File: src/rtl/grf_pkg.sv
// Shared definitions for the register-file write arbiter.
//   GRF_AW / GRF_DW : register address and data widths
//   GRF_ZERO        : hard-wired zero register; writes to it are discarded
//   PORT_WB/PORT_MD : requester indices (pipeline writeback, multi-cycle unit)
package grf_pkg;
  localparam int GRF_AW   = 5;
  localparam int GRF_DW   = 32;
  localparam int GRF_ZERO = 0;
  localparam int PORT_WB  = 0;
  localparam int PORT_MD  = 1;
endpackage

File: src/rtl/grf_wr_arbiter_if.sv
// Bundle of the arbiter's request, write-port and hazard-query signals.
//   p0_* / p1_*      : valid/ready/addr/data write request per requester
//   grf_we/a3/wd     : register-file write port
//   q_a1/q_a2        : decode read addresses; haz1/haz2 the matching hazard flags
// Modport slave is the arbiter, master is its environment.
interface grf_wr_arbiter_if
  import grf_pkg::*;
#(
  parameter int AW = GRF_AW,
  parameter int DW = GRF_DW
);
  logic          p0_valid;
  logic          p0_ready;
  logic [AW-1:0] p0_addr;
  logic [DW-1:0] p0_data;
  logic          p1_valid;
  logic          p1_ready;
  logic [AW-1:0] p1_addr;
  logic [DW-1:0] p1_data;
  logic          grf_we;
  logic [AW-1:0] grf_a3;
  logic [DW-1:0] grf_wd;
  logic [AW-1:0] q_a1;
  logic [AW-1:0] q_a2;
  logic          haz1;
  logic          haz2;

  modport slave (
    input  p0_valid, p0_addr, p0_data,
    input  p1_valid, p1_addr, p1_data,
    input  q_a1, q_a2,
    output p0_ready, p1_ready,
    output grf_we, grf_a3, grf_wd,
    output haz1, haz2
  );

  modport master (
    output p0_valid, p0_addr, p0_data,
    output p1_valid, p1_addr, p1_data,
    output q_a1, q_a2,
    input  p0_ready, p1_ready,
    input  grf_we, grf_a3, grf_wd,
    input  haz1, haz2
  );
endinterface

File: src/rtl/grf_wr_slot.sv
// One-entry write buffer (valid/addr/data).
//   clk, reset (async, active-low)
//   load    : capture in_addr/in_data and mark valid (wins over clear, so a
//             granted slot can be refilled in the same cycle)
//   clear   : drop the entry (it has been granted)
//   valid/addr/data : current contents
//   match1/match2   : entry valid and its address equals q_a1/q_a2
module grf_wr_slot
  import grf_pkg::*;
#(
  parameter int AW = GRF_AW,
  parameter int DW = GRF_DW
) (
  input  logic          clk,
  input  logic          reset,
  input  logic          load,
  input  logic          clear,
  input  logic [AW-1:0] in_addr,
  input  logic [DW-1:0] in_data,
  input  logic [AW-1:0] q_a1,
  input  logic [AW-1:0] q_a2,
  output logic          valid,
  output logic [AW-1:0] addr,
  output logic [DW-1:0] data,
  output logic          match1,
  output logic          match2
);
  logic          valid_reg;
  logic [AW-1:0] addr_reg;
  logic [DW-1:0] data_reg;

  always_ff @(posedge clk or negedge reset) begin
    if (!reset) begin
      valid_reg <= 1'b0;
      addr_reg  <= '0;
      data_reg  <= '0;
    end else if (load) begin
      valid_reg <= 1'b1;
      addr_reg  <= in_addr;
      data_reg  <= in_data;
    end else if (clear) begin
      valid_reg <= 1'b0;
    end
  end

  assign valid  = valid_reg;
  assign addr   = addr_reg;
  assign data   = data_reg;
  assign match1 = valid_reg && (addr_reg == q_a1);
  assign match2 = valid_reg && (addr_reg == q_a2);
endmodule

File: src/rtl/grf_wr_arbiter.sv
// Shares the register file's single write port between the pipeline
// writeback (port 0) and the multi-cycle unit (port 1). Each port has a
// one-entry buffer; the older buffered write is granted each cycle and
// committed to the registered write port on the following edge.
//   clk, reset (async, active-low)
//   bus : grf_wr_arbiter_if.slave -- requests, write port, hazard queries
module grf_wr_arbiter
  import grf_pkg::*;
#(
  parameter int AW = GRF_AW,
  parameter int DW = GRF_DW
) (
  input  logic              clk,
  input  logic              reset,
  grf_wr_arbiter_if.slave   bus
);
  logic          in_valid  [2];
  logic [AW-1:0] in_addr   [2];
  logic [DW-1:0] in_data   [2];
  logic          slot_v    [2];
  logic [AW-1:0] slot_addr [2];
  logic [DW-1:0] slot_data [2];
  logic          slot_m1   [2];
  logic          slot_m2   [2];
  logic          grant     [2];
  logic          ready     [2];
  logic          load      [2];

  // Set when slot 1 holds the older entry; only meaningful with both valid.
  logic          age_reg;
  logic          age_next;
  logic          grf_we_reg;
  logic [AW-1:0] grf_a3_reg;
  logic [DW-1:0] grf_wd_reg;

  logic          any_grant;
  logic [AW-1:0] gnt_addr;
  logic [DW-1:0] gnt_data;

  assign in_valid[PORT_WB] = bus.p0_valid;
  assign in_addr[PORT_WB]  = bus.p0_addr;
  assign in_data[PORT_WB]  = bus.p0_data;
  assign in_valid[PORT_MD] = bus.p1_valid;
  assign in_addr[PORT_MD]  = bus.p1_addr;
  assign in_data[PORT_MD]  = bus.p1_data;

  genvar gi;
  generate
    for (gi = 0; gi < 2; gi++) begin : g_slot
      assign ready[gi] = !slot_v[gi] || grant[gi];
      assign load[gi]  = in_valid[gi] && ready[gi];

      grf_wr_slot #(.AW(AW), .DW(DW)) u_slot (
        .clk     (clk),
        .reset   (reset),
        .load    (load[gi]),
        .clear   (grant[gi]),
        .in_addr (in_addr[gi]),
        .in_data (in_data[gi]),
        .q_a1    (bus.q_a1),
        .q_a2    (bus.q_a2),
        .valid   (slot_v[gi]),
        .addr    (slot_addr[gi]),
        .data    (slot_data[gi]),
        .match1  (slot_m1[gi]),
        .match2  (slot_m2[gi])
      );
    end
  endgenerate

  // Oldest-first; when both were loaded together age_reg is 0, so port 0 wins.
  assign grant[PORT_WB] = slot_v[PORT_WB] && (!slot_v[PORT_MD] || !age_reg);
  assign grant[PORT_MD] = slot_v[PORT_MD] && (!slot_v[PORT_WB] ||  age_reg);

  // Slot 1 is older next cycle exactly when it survives this edge untouched:
  // any grant this cycle went to slot 0, so a refilled slot 0 is younger.
  assign age_next = slot_v[PORT_MD] && !grant[PORT_MD] && !load[PORT_MD];

  assign any_grant = grant[PORT_WB] || grant[PORT_MD];
  assign gnt_addr  = grant[PORT_WB] ? slot_addr[PORT_WB] : slot_addr[PORT_MD];
  assign gnt_data  = grant[PORT_WB] ? slot_data[PORT_WB] : slot_data[PORT_MD];

  always_ff @(posedge clk or negedge reset) begin
    if (!reset) begin
      age_reg    <= 1'b0;
      grf_we_reg <= 1'b0;
      grf_a3_reg <= '0;
      grf_wd_reg <= '0;
    end else begin
      age_reg <= age_next;
      // A granted write to the zero register retires silently.
      if (any_grant && (gnt_addr != AW'(GRF_ZERO))) begin
        grf_we_reg <= 1'b1;
        grf_a3_reg <= gnt_addr;
        grf_wd_reg <= gnt_data;
      end else begin
        grf_we_reg <= 1'b0;
      end
    end
  end

  assign bus.p0_ready = ready[PORT_WB];
  assign bus.p1_ready = ready[PORT_MD];
  assign bus.grf_we   = grf_we_reg;
  assign bus.grf_a3   = grf_a3_reg;
  assign bus.grf_wd   = grf_wd_reg;

  assign bus.haz1 = (bus.q_a1 != AW'(GRF_ZERO)) &&
                    (slot_m1[PORT_WB] || slot_m1[PORT_MD] ||
                     (grf_we_reg && (grf_a3_reg == bus.q_a1)));
  assign bus.haz2 = (bus.q_a2 != AW'(GRF_ZERO)) &&
                    (slot_m2[PORT_WB] || slot_m2[PORT_MD] ||
                     (grf_we_reg && (grf_a3_reg == bus.q_a2)));
endmodule

File: src/flat_wrapper.sv
// flat-port wrapper written by rule: the top's interface ports become plain ports
module grf_wr_arbiter_flat import grf_pkg::*;
#(
  parameter int AW = GRF_AW,
  parameter int DW = GRF_DW
)
  (clk, reset, bus_p0_valid, bus_p0_addr, bus_p0_data, bus_p1_valid, bus_p1_addr, bus_p1_data, bus_q_a1, bus_q_a2, bus_p0_ready, bus_p1_ready, bus_grf_we, bus_grf_a3, bus_grf_wd, bus_haz1, bus_haz2);
  grf_wr_arbiter_if #(.AW(AW), .DW(DW)) bus_i ();
  input  logic clk;
  input  logic reset;
  input wire logic [$bits(bus_i.p0_valid)-1:0] bus_p0_valid;
  input wire logic [$bits(bus_i.p0_addr)-1:0] bus_p0_addr;
  input wire logic [$bits(bus_i.p0_data)-1:0] bus_p0_data;
  input wire logic [$bits(bus_i.p1_valid)-1:0] bus_p1_valid;
  input wire logic [$bits(bus_i.p1_addr)-1:0] bus_p1_addr;
  input wire logic [$bits(bus_i.p1_data)-1:0] bus_p1_data;
  input wire logic [$bits(bus_i.q_a1)-1:0] bus_q_a1;
  input wire logic [$bits(bus_i.q_a2)-1:0] bus_q_a2;
  output wire logic [$bits(bus_i.p0_ready)-1:0] bus_p0_ready;
  output wire logic [$bits(bus_i.p1_ready)-1:0] bus_p1_ready;
  output wire logic [$bits(bus_i.grf_we)-1:0] bus_grf_we;
  output wire logic [$bits(bus_i.grf_a3)-1:0] bus_grf_a3;
  output wire logic [$bits(bus_i.grf_wd)-1:0] bus_grf_wd;
  output wire logic [$bits(bus_i.haz1)-1:0] bus_haz1;
  output wire logic [$bits(bus_i.haz2)-1:0] bus_haz2;
  assign bus_i.p0_valid = bus_p0_valid;
  assign bus_i.p0_addr = bus_p0_addr;
  assign bus_i.p0_data = bus_p0_data;
  assign bus_i.p1_valid = bus_p1_valid;
  assign bus_i.p1_addr = bus_p1_addr;
  assign bus_i.p1_data = bus_p1_data;
  assign bus_i.q_a1 = bus_q_a1;
  assign bus_i.q_a2 = bus_q_a2;
  assign bus_p0_ready = bus_i.p0_ready;
  assign bus_p1_ready = bus_i.p1_ready;
  assign bus_grf_we = bus_i.grf_we;
  assign bus_grf_a3 = bus_i.grf_a3;
  assign bus_grf_wd = bus_i.grf_wd;
  assign bus_haz1 = bus_i.haz1;
  assign bus_haz2 = bus_i.haz2;
  grf_wr_arbiter #(.AW(AW), .DW(DW)) u_core (.clk(clk), .reset(reset), .bus(bus_i));
endmodule
File: config.mk
export PLATFORM = ihp-sg13g2
export DESIGN_NAME = grf_wr_arbiter_flat
export DESIGN_NICKNAME = d
export VERILOG_FILES = /design/src/rtl/grf_pkg.sv /design/src/rtl/grf_wr_arbiter_if.sv /design/src/rtl/grf_wr_slot.sv /design/src/rtl/grf_wr_arbiter.sv /design/src/flat_wrapper.sv
export SDC_FILE = /design/constraint.sdc
export NUM_CORES = 1
export LEC_CHECK = 0
export ABC_AREA = 1
export ABC_CLOCK_PERIOD_IN_PS = 2900
export BUFFER_PORTS_ARGS = -buffer_cell sg13g2_buf_2
export CAP_MARGIN = 30
export CORE_MARGIN = 20
export CORE_UTILIZATION = 55
export DETAILED_ROUTE_END_ITERATION = 16
export PLACE_DENSITY = 0.82
export SLEW_MARGIN = 15
export SYNTH_ARGS = -nofsm -noshare
export SYNTH_HDL_FRONTEND = slang
export SYNTH_HIERARCHICAL = 1
export SYNTH_SLANG_ARGS = --single-unit
File: constraint.sdc
create_clock -name clk -period 2.9 [get_ports clk]
set_input_delay 0.145 -clock clk [delete_from_list [all_inputs] [get_ports clk]]
set_output_delay 0.145 -clock clk [all_outputs]
set_load 0.05 [all_outputs]
After elaboration in Yosys (flattened, before gate mapping)
Index checks and enable logic that the tools add are counted.
{"block": "classes", "reduce_logical": 34, "muxes": 7, "n_eq_ne": 6}
{"op": "32-bit two-way mux", "count": 1}
{"op": "5-bit == test", "count": 6}
{"op": "1-bit logical AND", "count": 15}
{"op": "5-bit nonzero test", "count": 3}
{"op": "1-bit logical OR", "count": 9}
{"op": "1-bit logical NOT", "count": 5}
{"op": "1-bit two-way mux", "count": 5}
{"op": "5-bit two-way mux", "count": 1}
{"op": "2-bit nonzero test", "count": 2}
{"block": "totals", "register_bits": 115, "elab_cells": 57, "output_inout_bits": 42, "input_bits": 88}

Depth between registers and ports, before layout
Gate-level depths: netlist of the first run.
{"block": "logic_depth", "ltp_word": 7, "mapped_depth": 13, "mapped_depth_nobuf": 10}

Modules after synthesis
Netlist of the first run, hierarchy kept.
{"module": "grf_wr_slot", "cells_each": 121, "area_per_inst_um2": 3062.7, "n_inst": 2, "seq_area_each_um2": 1861.6}
{"module": "grf_wr_arbiter", "cells_each": 271, "area_per_inst_um2": 4269.2, "n_inst": 1, "seq_area_each_um2": 1910.6}

Worst setup path before layout of the first run
No wires, ideal clock.
{"block": "synth_path", "kind": "reg-to-reg", "startpoint": "reg u_core.g_slot[0].u_slot.valid_reg", "endpoint": "reg u_core.g_slot[0].u_slot.addr_reg[1]", "path_buffers": 2, "setup_slack_ps": 1660, "stages_incl_launch_ff": 6, "setup_time_ps": 117, "t_arrival_ps": 1123, "required_ps": 2783, "synth_period_minus_slack_ps": 1240, "path_cell_list": "dfrbpq_1 -> nand3_1 -> and2_1 -> buf_16 -> buf_16 -> mux2_1"}
{"item": "start, declared", "line_no": "grf_wr_slot.sv:28", "text": "logic valid_reg;"}
{"item": "start signal, assigned", "line_no": "grf_wr_slot.sv:34", "text": "valid_reg <= 1'b0;"}
{"item": "start signal, assigned", "line_no": "grf_wr_slot.sv:38", "text": "valid_reg <= 1'b1;"}
{"item": "start signal, assigned", "line_no": "grf_wr_slot.sv:42", "text": "valid_reg <= 1'b0;"}
{"item": "end signal, assigned", "line_no": "grf_wr_slot.sv:39", "text": "addr_reg <= in_addr;"}
{"item": "end, declared", "line_no": "grf_wr_slot.sv:29", "text": "logic [AW-1:0] addr_reg;"}

Worst setup path after layout of the first run
{"block": "layout_path", "startpoint": "reg u_core.g_slot[1].u_slot.valid_reg", "endpoint": "reg u_core.grf_wd_reg[27], in the netlist u_core/bus.grf_wd[27]"}
{"block": "layout_via", "elab_chain_cells": 6, "word_cells_on_any_way": 9, "classes_between": "2 x mux; 7 x reduce/logical"}
{"item": "start, declared", "line_no": "grf_wr_slot.sv:28"}
{"item": "start signal, assigned", "line_no": "grf_wr_slot.sv:34"}
{"item": "start signal, assigned", "line_no": "grf_wr_slot.sv:38"}
{"item": "start signal, assigned", "line_no": "grf_wr_slot.sv:42"}
{"item": "1-bit logical NOT", "line_no": "grf_wr_arbiter.sv:72", "text": "assign grant[PORT_WB] = slot_v[PORT_WB] && (!slot_v[PORT_MD] || !age_reg);"}
{"item": "1-bit logical OR", "line_no": "grf_wr_arbiter.sv:72"}
{"item": "1-bit logical AND", "line_no": "grf_wr_arbiter.sv:72"}
{"item": "5-bit two-way mux", "line_no": "grf_wr_arbiter.sv:80", "text": "assign gnt_addr = grant[PORT_WB] ? slot_addr[PORT_WB] : slot_addr[PORT_MD];"}
{"item": "5-bit nonzero test", "line_no": "grf_wr_arbiter.sv:92", "text": "if (any_grant && (gnt_addr != AW'(GRF_ZERO))) begin"}
{"item": "1-bit logical AND", "line_no": "grf_wr_arbiter.sv:92"}
{"item": "end signal, assigned", "line_no": "grf_wr_arbiter.sv:95", "text": "grf_wd_reg <= gnt_data;"}
{"item": "end, declared", "line_no": "grf_wr_arbiter.sv:34", "text": "logic [DW-1:0] grf_wd_reg;"}
Several ways; a longest one is shown, not always the timed one.
A chain may end at the register's enable or synchronous reset.

==> results of run 1 <==
power breakdown:
part	internal [mW]	total [mW]	switching, mW
Clock	0.831	1.33	0.495
Combinational	1.05	2.39	1.34
Sequential	3.08	3.43	0.347
Total	4.96	7.15	2.18
synthesized netlist by cell type:
library cell  number  area [µm²]
dfrbpq_1         115        5630
nand2_1          101         733
mux2_1            98        1780
nand3_1           41         372
inv_1             37         201
nand2_2           21         229
nor2_1            18         131
buf_16            12         544
o21ai_1           12         109
buf_1              8        58.1
xnor2_1            7         102
nand2b_1           6        54.4
nor2b_1            6        54.4
xor2_1             6        87.1
a21oi_1            5        45.4
nor3_1             5        45.4
buf_2              3        27.2
buf_8              3        70.8
a22oi_1            2        21.7
mux2_2             2        39.9
nand4_1            2        21.8
a221oi_1           1        14.5
and2_1             1        9.07
nand3b_1           1        12.7
repair_timing:
| action | CTS | global route |
|---|---|---|
| setup endpoints to repair | 0 | 0 |
| hold endpoints to repair | 76 | 0 |
| hold buffers | 75 | 0 |
metal layers:
layer | track usage, % | vias to the layer above | share of wire, %
Metal5 | 0 | - | 0
Metal4 | 0.130 | 0 | 3.1
Metal3 | 14.1 | 140 | 40
Metal2 | 27.6 | 2197 | 57
Metal1 | - | 2360 | -
layout make-up:
cell class | instances | area (µm²) | area share [%]
Inverter | 37 | 201 | 1.51
Multi-Input combinational cell | 335 | 3860 | 28.8
Clock inverter | 13 | 70.8 | 0.529
Clock buffer | 49 | 856 | 6.40
Sequential cell | 115 | 5630 | 42.1
Timing Repair Buffer | 253 | 2760 | 20.6
logic make-up after synthesis:
| logic type | share of synthesized area, % |
|---|---|
| flip-flops | 54.2 |
| multiplexers | 17.5 |
| AO/OA/AOI/OAI | 1.83 |
| XOR/XNOR | 1.82 |
| AND/OR/NAND/NOR | 16.0 |
| buffers and inverters | 8.68 |
through the flow:
| step | cells | setup slack, ps | util (%) | total power, mW | instance area, µm² |
|---|---|---|---|---|---|
| 3_3_place_gp | 665 | 1210 | 61.8 | 5.64 | 11200 |
| 5_1_grt | 802 | 802 | 73.7 | 7.49 | 13400 |
| 2_1_floorplan | 513 | 1660 | - | 5.28 | 10400 |
| 3_5_place_dp | 665 | 1030 | 61.8 | 5.73 | 11200 |
| 6_report | 802 | 1010 | 73.7 | 7.15 | 13400 |
| 4_1_cts | 802 | 1010 | 73.7 | 7.12 | 13400 |
layout by cell type (no fill, tap or decap), drive strengths merged:
cell type / count
a22oi: 2
nor2b: 6
nor2: 18
buf: 227
mux2: 100
xor2: 6
and2: 1
nand2b: 6
nand3: 41
o21ai: 12
nor3: 5
inv: 50
a221oi: 1
nand3b: 1
a21oi: 5
dlygate4sd3: 75
nand4: 2
dfrbpq: 115
xnor2: 7
nand2: 122
worst max-delay path: stages (launching register included):
cell and delay, ps:
dfrbpq_1 240, nand2_2 110, nand2_2 80, buf_1 220, o21ai_1 140, nor2_1 80, nand2_1 200, nand2_2 140
buf_1 220, buf_1 220, nand2_2 70, nand2_1 40
final timing paths:
kind	to	cells past startpoint
setup / recovery	u_core/bus.grf_wd[27]$_DFFE_PN0P_	11
hold / removal	u_core/g_slot[0].u_slot/valid$_DFFE_PN0P_	4
min in group asynchronous	u_core/g_slot[0].u_slot/data[14]$_DFFE_PN0P_	2
max in group asynchronous	u_core/g_slot[1].u_slot/data[27]$_DFFE_PN0P_	6
setup reg to reg	u_core/bus.grf_wd[27]$_DFFE_PN0P_	11
hold reg to reg	u_core/bus.grf_wd[30]$_DFFE_PN0P_	2
==> run summary, run 1 <==
======================================================================================
Run status                                                                finished, violations left
Violations in the final reports                                           fanout limit
Via count of the routed design                                                    4697
Detailed-routing wirelength on Metal2                                         13300 µm
Global placer's final weighted congestion                                        0.534
Critical Path Source Type                                                     register
Leak pwr                                                                        422 nW
Clock slew at the register clock pins of the worst setup and hold paths          40 ps
Unrepaired setup endpoints after global routing                                     no
Vertical die dimension                                                          177 µm
Fill cell instance count of the final layout                                       742
Number of port buffers                                                             129
Relative max-transition margin                                                   83.8%
Routed length on Metal4                                                         719 µm
Post-DR wirelength/cell                                                        29.1 µm
Crit Path Class                                                           register to register
Net total in the final layout                                                      879
Setup slack of the most critical reg-to-reg path                               1010 ps
Setup violators final                                                                0
Number of max-cap violations                                                         0
Required time reported for the critical path endpoint                          3200 ps
Skew final                                                                     8.72 ps
Maximum number of pins on one net before global-route repair                        17
Antenna diode count                                                                  0
Synthesis-to-layout area growth                                                  28.7%
Number of placement rows                                                            35
Combined global-route utilization of all metal layers                            10.1%
Arrival time of the worst setup path                                           2190 ps
Final routed DRC violation total                                                     0
Number of tap cells added at floorplan                                               0
Initial antenna violation count                                                      0
Number of nets still failing antenna checks after routing                            0
Total length of routed wires                                                  23300 µm
Transition time of the tightest slew-check pin                                  405 ps
Effective utilization at floorplan                                               57.2%
Peak VDD IR                                                                    15.5 mV
Violation count after the first detailed-routing iteration                         216
Synthesized instance count                                                         513
Synthesized netlist net count                                                      601
Number of global-route vias before repair                                         4861
Worst slack on hold paths                                                       140 ps
Synthesis warning total                                                              6
Sequential cell area fraction in the yosys report                                54.2%
Clock tree from TritonCTS                                                         done
Launch point of the critical path                                         u_core/g_slot[1].u_slot/valid$_DFFE_PN0P_
Max Root-Sink Buffers                                                                3
Power density normalized to cell area                                       534 mW/mm²
Number of buffers inserted during clock tree synthesis                              49
Overflow after GRT                                                                   0
Number of max-fanout violations in the final report                                  1
Core Area                                                                   0.0182 mm²
Die boundary width                                                              177 µm
Synthesized area                                                            0.0104 mm²
Iteration count of the initial detailed-routing pass                                 5
Die area                                                                    0.0315 mm²
Class of the tightest hold or removal check                               input port to register
Number of library cell types mapped by synthesis                                    24
Post-CTS sizing                                                                      0
Post CTS Setup Buffer Count                                                          0
Final-layout setup total negative slack                                           0 ps
Number of H-tree branching levels                                                    5
Shortest period the worst path allows                                          1890 ps
Setup crit end kind                                                           register
Cell at the root of the clock tree                                               buf_4
Final HPWL from detailed placement                                            16200 µm
Share of layout cells above drive strength 1                                     25.4%
Num ports                                                                          130
Number of pins exceeding their max-slew limit in the final report                    0
Clock insertion delay at the later pin of the skew report                       420 ps
Number of flip-flops under the largest register name                                64
Launch instance of the worst min-delay path                               bus_p0_valid
Number of vias per cell after detailed routing                                    5.86
Synthesized area per cell                                                     20.3 µm²
Startpoint of the lowest-slack register-to-register path                  u_core/g_slot[1].u_slot/valid$_DFFE_PN0P_
Share of the cycle needed by the critical path after routing                     65.1%
Routed wire length on Metal3                                                   9330 µm
Biggest fanout along the worst timing path                                           8
Hold Fails Final Rpt                                                                 0
First-pass GRT wire length                                                    35700 µm
Timing-limited maximum frequency                                               530 MHz
Seq cells post-synth                                                               115
TritonCTS sink count                                                               115
======================================================================================
Note: power is estimated with default switching activity, not from simulation.
==> inputs of run 2 (changes only) <==
--- a/config.mk
+++ b/config.mk
@@ -6,7 +6,7 @@
 export NUM_CORES = 1
 export LEC_CHECK = 0
 export ABC_AREA = 1
-export ABC_CLOCK_PERIOD_IN_PS = 2900
+export ABC_CLOCK_PERIOD_IN_PS = 1800
 export BUFFER_PORTS_ARGS = -buffer_cell sg13g2_buf_2
 export CAP_MARGIN = 30
 export CORE_MARGIN = 20
==> constraint.sdc (replaced) <==
create_clock -name clk -period 1.8 [get_ports clk]
set_input_delay 0.09 -clock clk [delete_from_list [all_inputs] [get_ports clk]]
set_output_delay 0.09 -clock clk [all_outputs]
set_load 0.05 [all_outputs]
==> run 2 against run 1 <==
  * Non-clock buffer count up 11
  * Critical path depth shrank 2
  * Design area increased by 0.66%
  * Combinational power grew 62%
  * The flow still finishes with violations (fanout limit)
  * Critical path type is now register to primary output
  * Die area did not move
  * Clock-buffer cell count unchanged
  * Worst setup slack worse by 830 ps
  * Core utilization grew 0.49 points
  * Largest power group unchanged
==> run summary, run 2 (synthesis gave the netlist of run 1 again) <==
======================================================================================
Run status                                                                finished, violations left
Violations in the final reports                                           fanout limit
Final routed DRC violation total                                                     0
Final HPWL from detailed placement                                            16100 µm
Final-layout setup total negative slack                                           0 ps
Skew final                                                                     10.3 ps
Number of nets still failing antenna checks after routing                            0
Violation count after the first detailed-routing iteration                         194
Transition time of the tightest slew-check pin                                  276 ps
Share of the cycle needed by the critical path after routing                     90.0%
Clock insertion delay at the later pin of the skew report                       430 ps
Number of vias per cell after detailed routing                                    5.69
Synthesis-to-layout area growth                                                  29.6%
Setup crit end kind                                                       primary output
Shortest period the worst path allows                                          1620 ps
Number of H-tree branching levels                                                    5
Via count of the routed design                                                    4623
Setup violators final                                                                0
Num ports                                                                          130
Initial antenna violation count                                                      0
Iteration count of the initial detailed-routing pass                                 5
Global placer's final weighted congestion                                        0.536
Max Root-Sink Buffers                                                                3
Number of buffers inserted during clock tree synthesis                              49
Class of the tightest hold or removal check                               input port to register
Number of port buffers                                                             129
Total internal power                                                           8.02 mW
Biggest fanout along the worst timing path                                           8
Number of max-fanout violations in the final report                                  1
Cell at the root of the clock tree                                               buf_4
Fill cell instance count of the final layout                                       740
Clock slew at the register clock pins of the worst setup and hold paths          40 ps
Crit Path Class                                                           register to primary output
Number of cells on the worst reg-to-reg path                                        12
Most frequent cells in the layout                                         133 x buf_2, 115 x dfrbpq_1, 101 x nand2_1
Placed Instance Area                                                        0.0113 mm²
Arrival time of the worst setup path                                           1530 ps
Number of tap cells added at floorplan                                               0
Clock power frac                                                                 18.9%
Timing-limited maximum frequency                                               617 MHz
First-pass GRT wire length                                                    34800 µm
Number of placement rows                                                            35
Switching Fraction                                                               30.5%
Relative max-transition margin                                                   89.0%
Number of global-route vias before repair                                         4903
Vertical die dimension                                                          177 µm
Number of flip-flops under the largest register name                                64
Final instance count without filler cells                                          813
Placed cell count                                                                  676
Core Area                                                                   0.0182 mm²
Die boundary width                                                              177 µm
Min-Delay Path Depth                                                                 4
Number of pins exceeding their max-slew limit in the final report                    0
Unrepaired setup endpoints after global routing                                     no
TritonCTS sink count                                                               115
Overflow after GRT                                                                   0
Number of max-cap violations                                                         0
Antenna diode count                                                                  0
Power density normalized to cell area                                       857 mW/mm²
Required time reported for the critical path endpoint                          1710 ps
Area of all placed cells without fillers                                    0.0135 mm²
Die area                                                                    0.0315 mm²
Maximum number of pins on one net before global-route repair                        17
Post-DR wirelength/cell                                                        28.2 µm
Total length of routed wires                                                  22900 µm
Combined global-route utilization of all metal layers                            9.88%
Net total in the final layout                                                      890
Combinational share of power                                                     33.4%
Critical Path Source Type                                                     register
Effective utilization at floorplan                                               57.2%
Hold Fails Final Rpt                                                                 0
Post-layout utilization of the core                                              74.1%
Peak VDD IR                                                                    15.2 mV
Leak pwr                                                                        415 nW
Leading cell type in the layout, fill and taps excluded                          buf_2
Clock tree from TritonCTS                                                         done
Share of layout cells above drive strength 1                                     25.3%
Post CTS Setup Buffer Count                                                          0
NetSw                                                                          3.52 mW
Relative contribution of sequential cells to total power                         47.7%
======================================================================================
-- run 2: metal layers --
metal	global-route usage [%]	vias up	routed length, µm
Metal5	0	-	0
Metal4	0.406	0	693
Metal3	14.0	124	9300
Metal2	26.7	2123	12900
Metal1	-	2376	-
-- run 2: power by group through the flow --
stage,clock network [mW],registers (mW),logic (mW)
5_1_grt,2.33,5.59,4.17
4_1_cts,2.17,5.50,3.85
3_5_place_dp,0,5.53,3.73
6_report,2.18,5.50,3.86
2_1_floorplan,0,6.02,2.50
3_3_place_gp,0,5.50,3.63
-- run 2: per-stage QoR --
step,setup slack [ps],power (mW),hold slack [ps]
3_3_place_gp,365,9.13,259
4_1_cts,199,11.5,71.3
2_1_floorplan,560,8.51,187
3_5_place_dp,292,9.25,261
6_report,180,11.5,82.4
5_1_grt,112,12.1,85.0
-- run 2: worst max-delay path, stage by stage, from the launching register on --
cell and delay, ps:
dfrbpq_1 270, inv_1 90, a21oi_1 100, nand2_1 80, nor3_1 110, nor2_1 80, nand2_1 50, a21oi_1 80
a21oi_1 80, buf_2 160
-- run 2: layout make-up --
type | instances | area (µm²) | area share, %
Inverter | 37 | 201 | 1.50
Timing Repair Buffer | 264 | 2840 | 21.1
Clock inverter | 13 | 70.8 | 0.525
Sequential cell | 115 | 5630 | 41.8
Multi-Input combinational cell | 335 | 3860 | 28.7
Clock buffer | 49 | 856 | 6.36
-- run 2: repair_timing --
action                                 in CTS  in global routing
resized for setup                           0                  0
hold buffers                               75                  0
endpoints found under the hold margin      75                  0
-- run 2: worst paths after layout --
check	startpoint	to	slack, ps
max in group asynchronous	reset	u_core/g_slot[0].u_slot/addr[2]$_DFFE_PN0P_	840
max	u_core/g_slot[0].u_slot/valid$_DFFE_PN0P_	bus_haz2	180
max reg2reg	u_core/g_slot[1].u_slot/valid$_DFFE_PN0P_	u_core/bus.grf_wd[2]$_DFFE_PN0P_	240
min in group asynchronous	reset	u_core/g_slot[1].u_slot/data[8]$_DFFE_PN0P_	260
min	bus_p0_valid	u_core/g_slot[0].u_slot/valid$_DFFE_PN0P_	80
min reg2reg	u_core/bus.grf_wd[31]$_DFFE_PN0P_	u_core/bus.grf_wd[31]$_DFFE_PN0P_	290
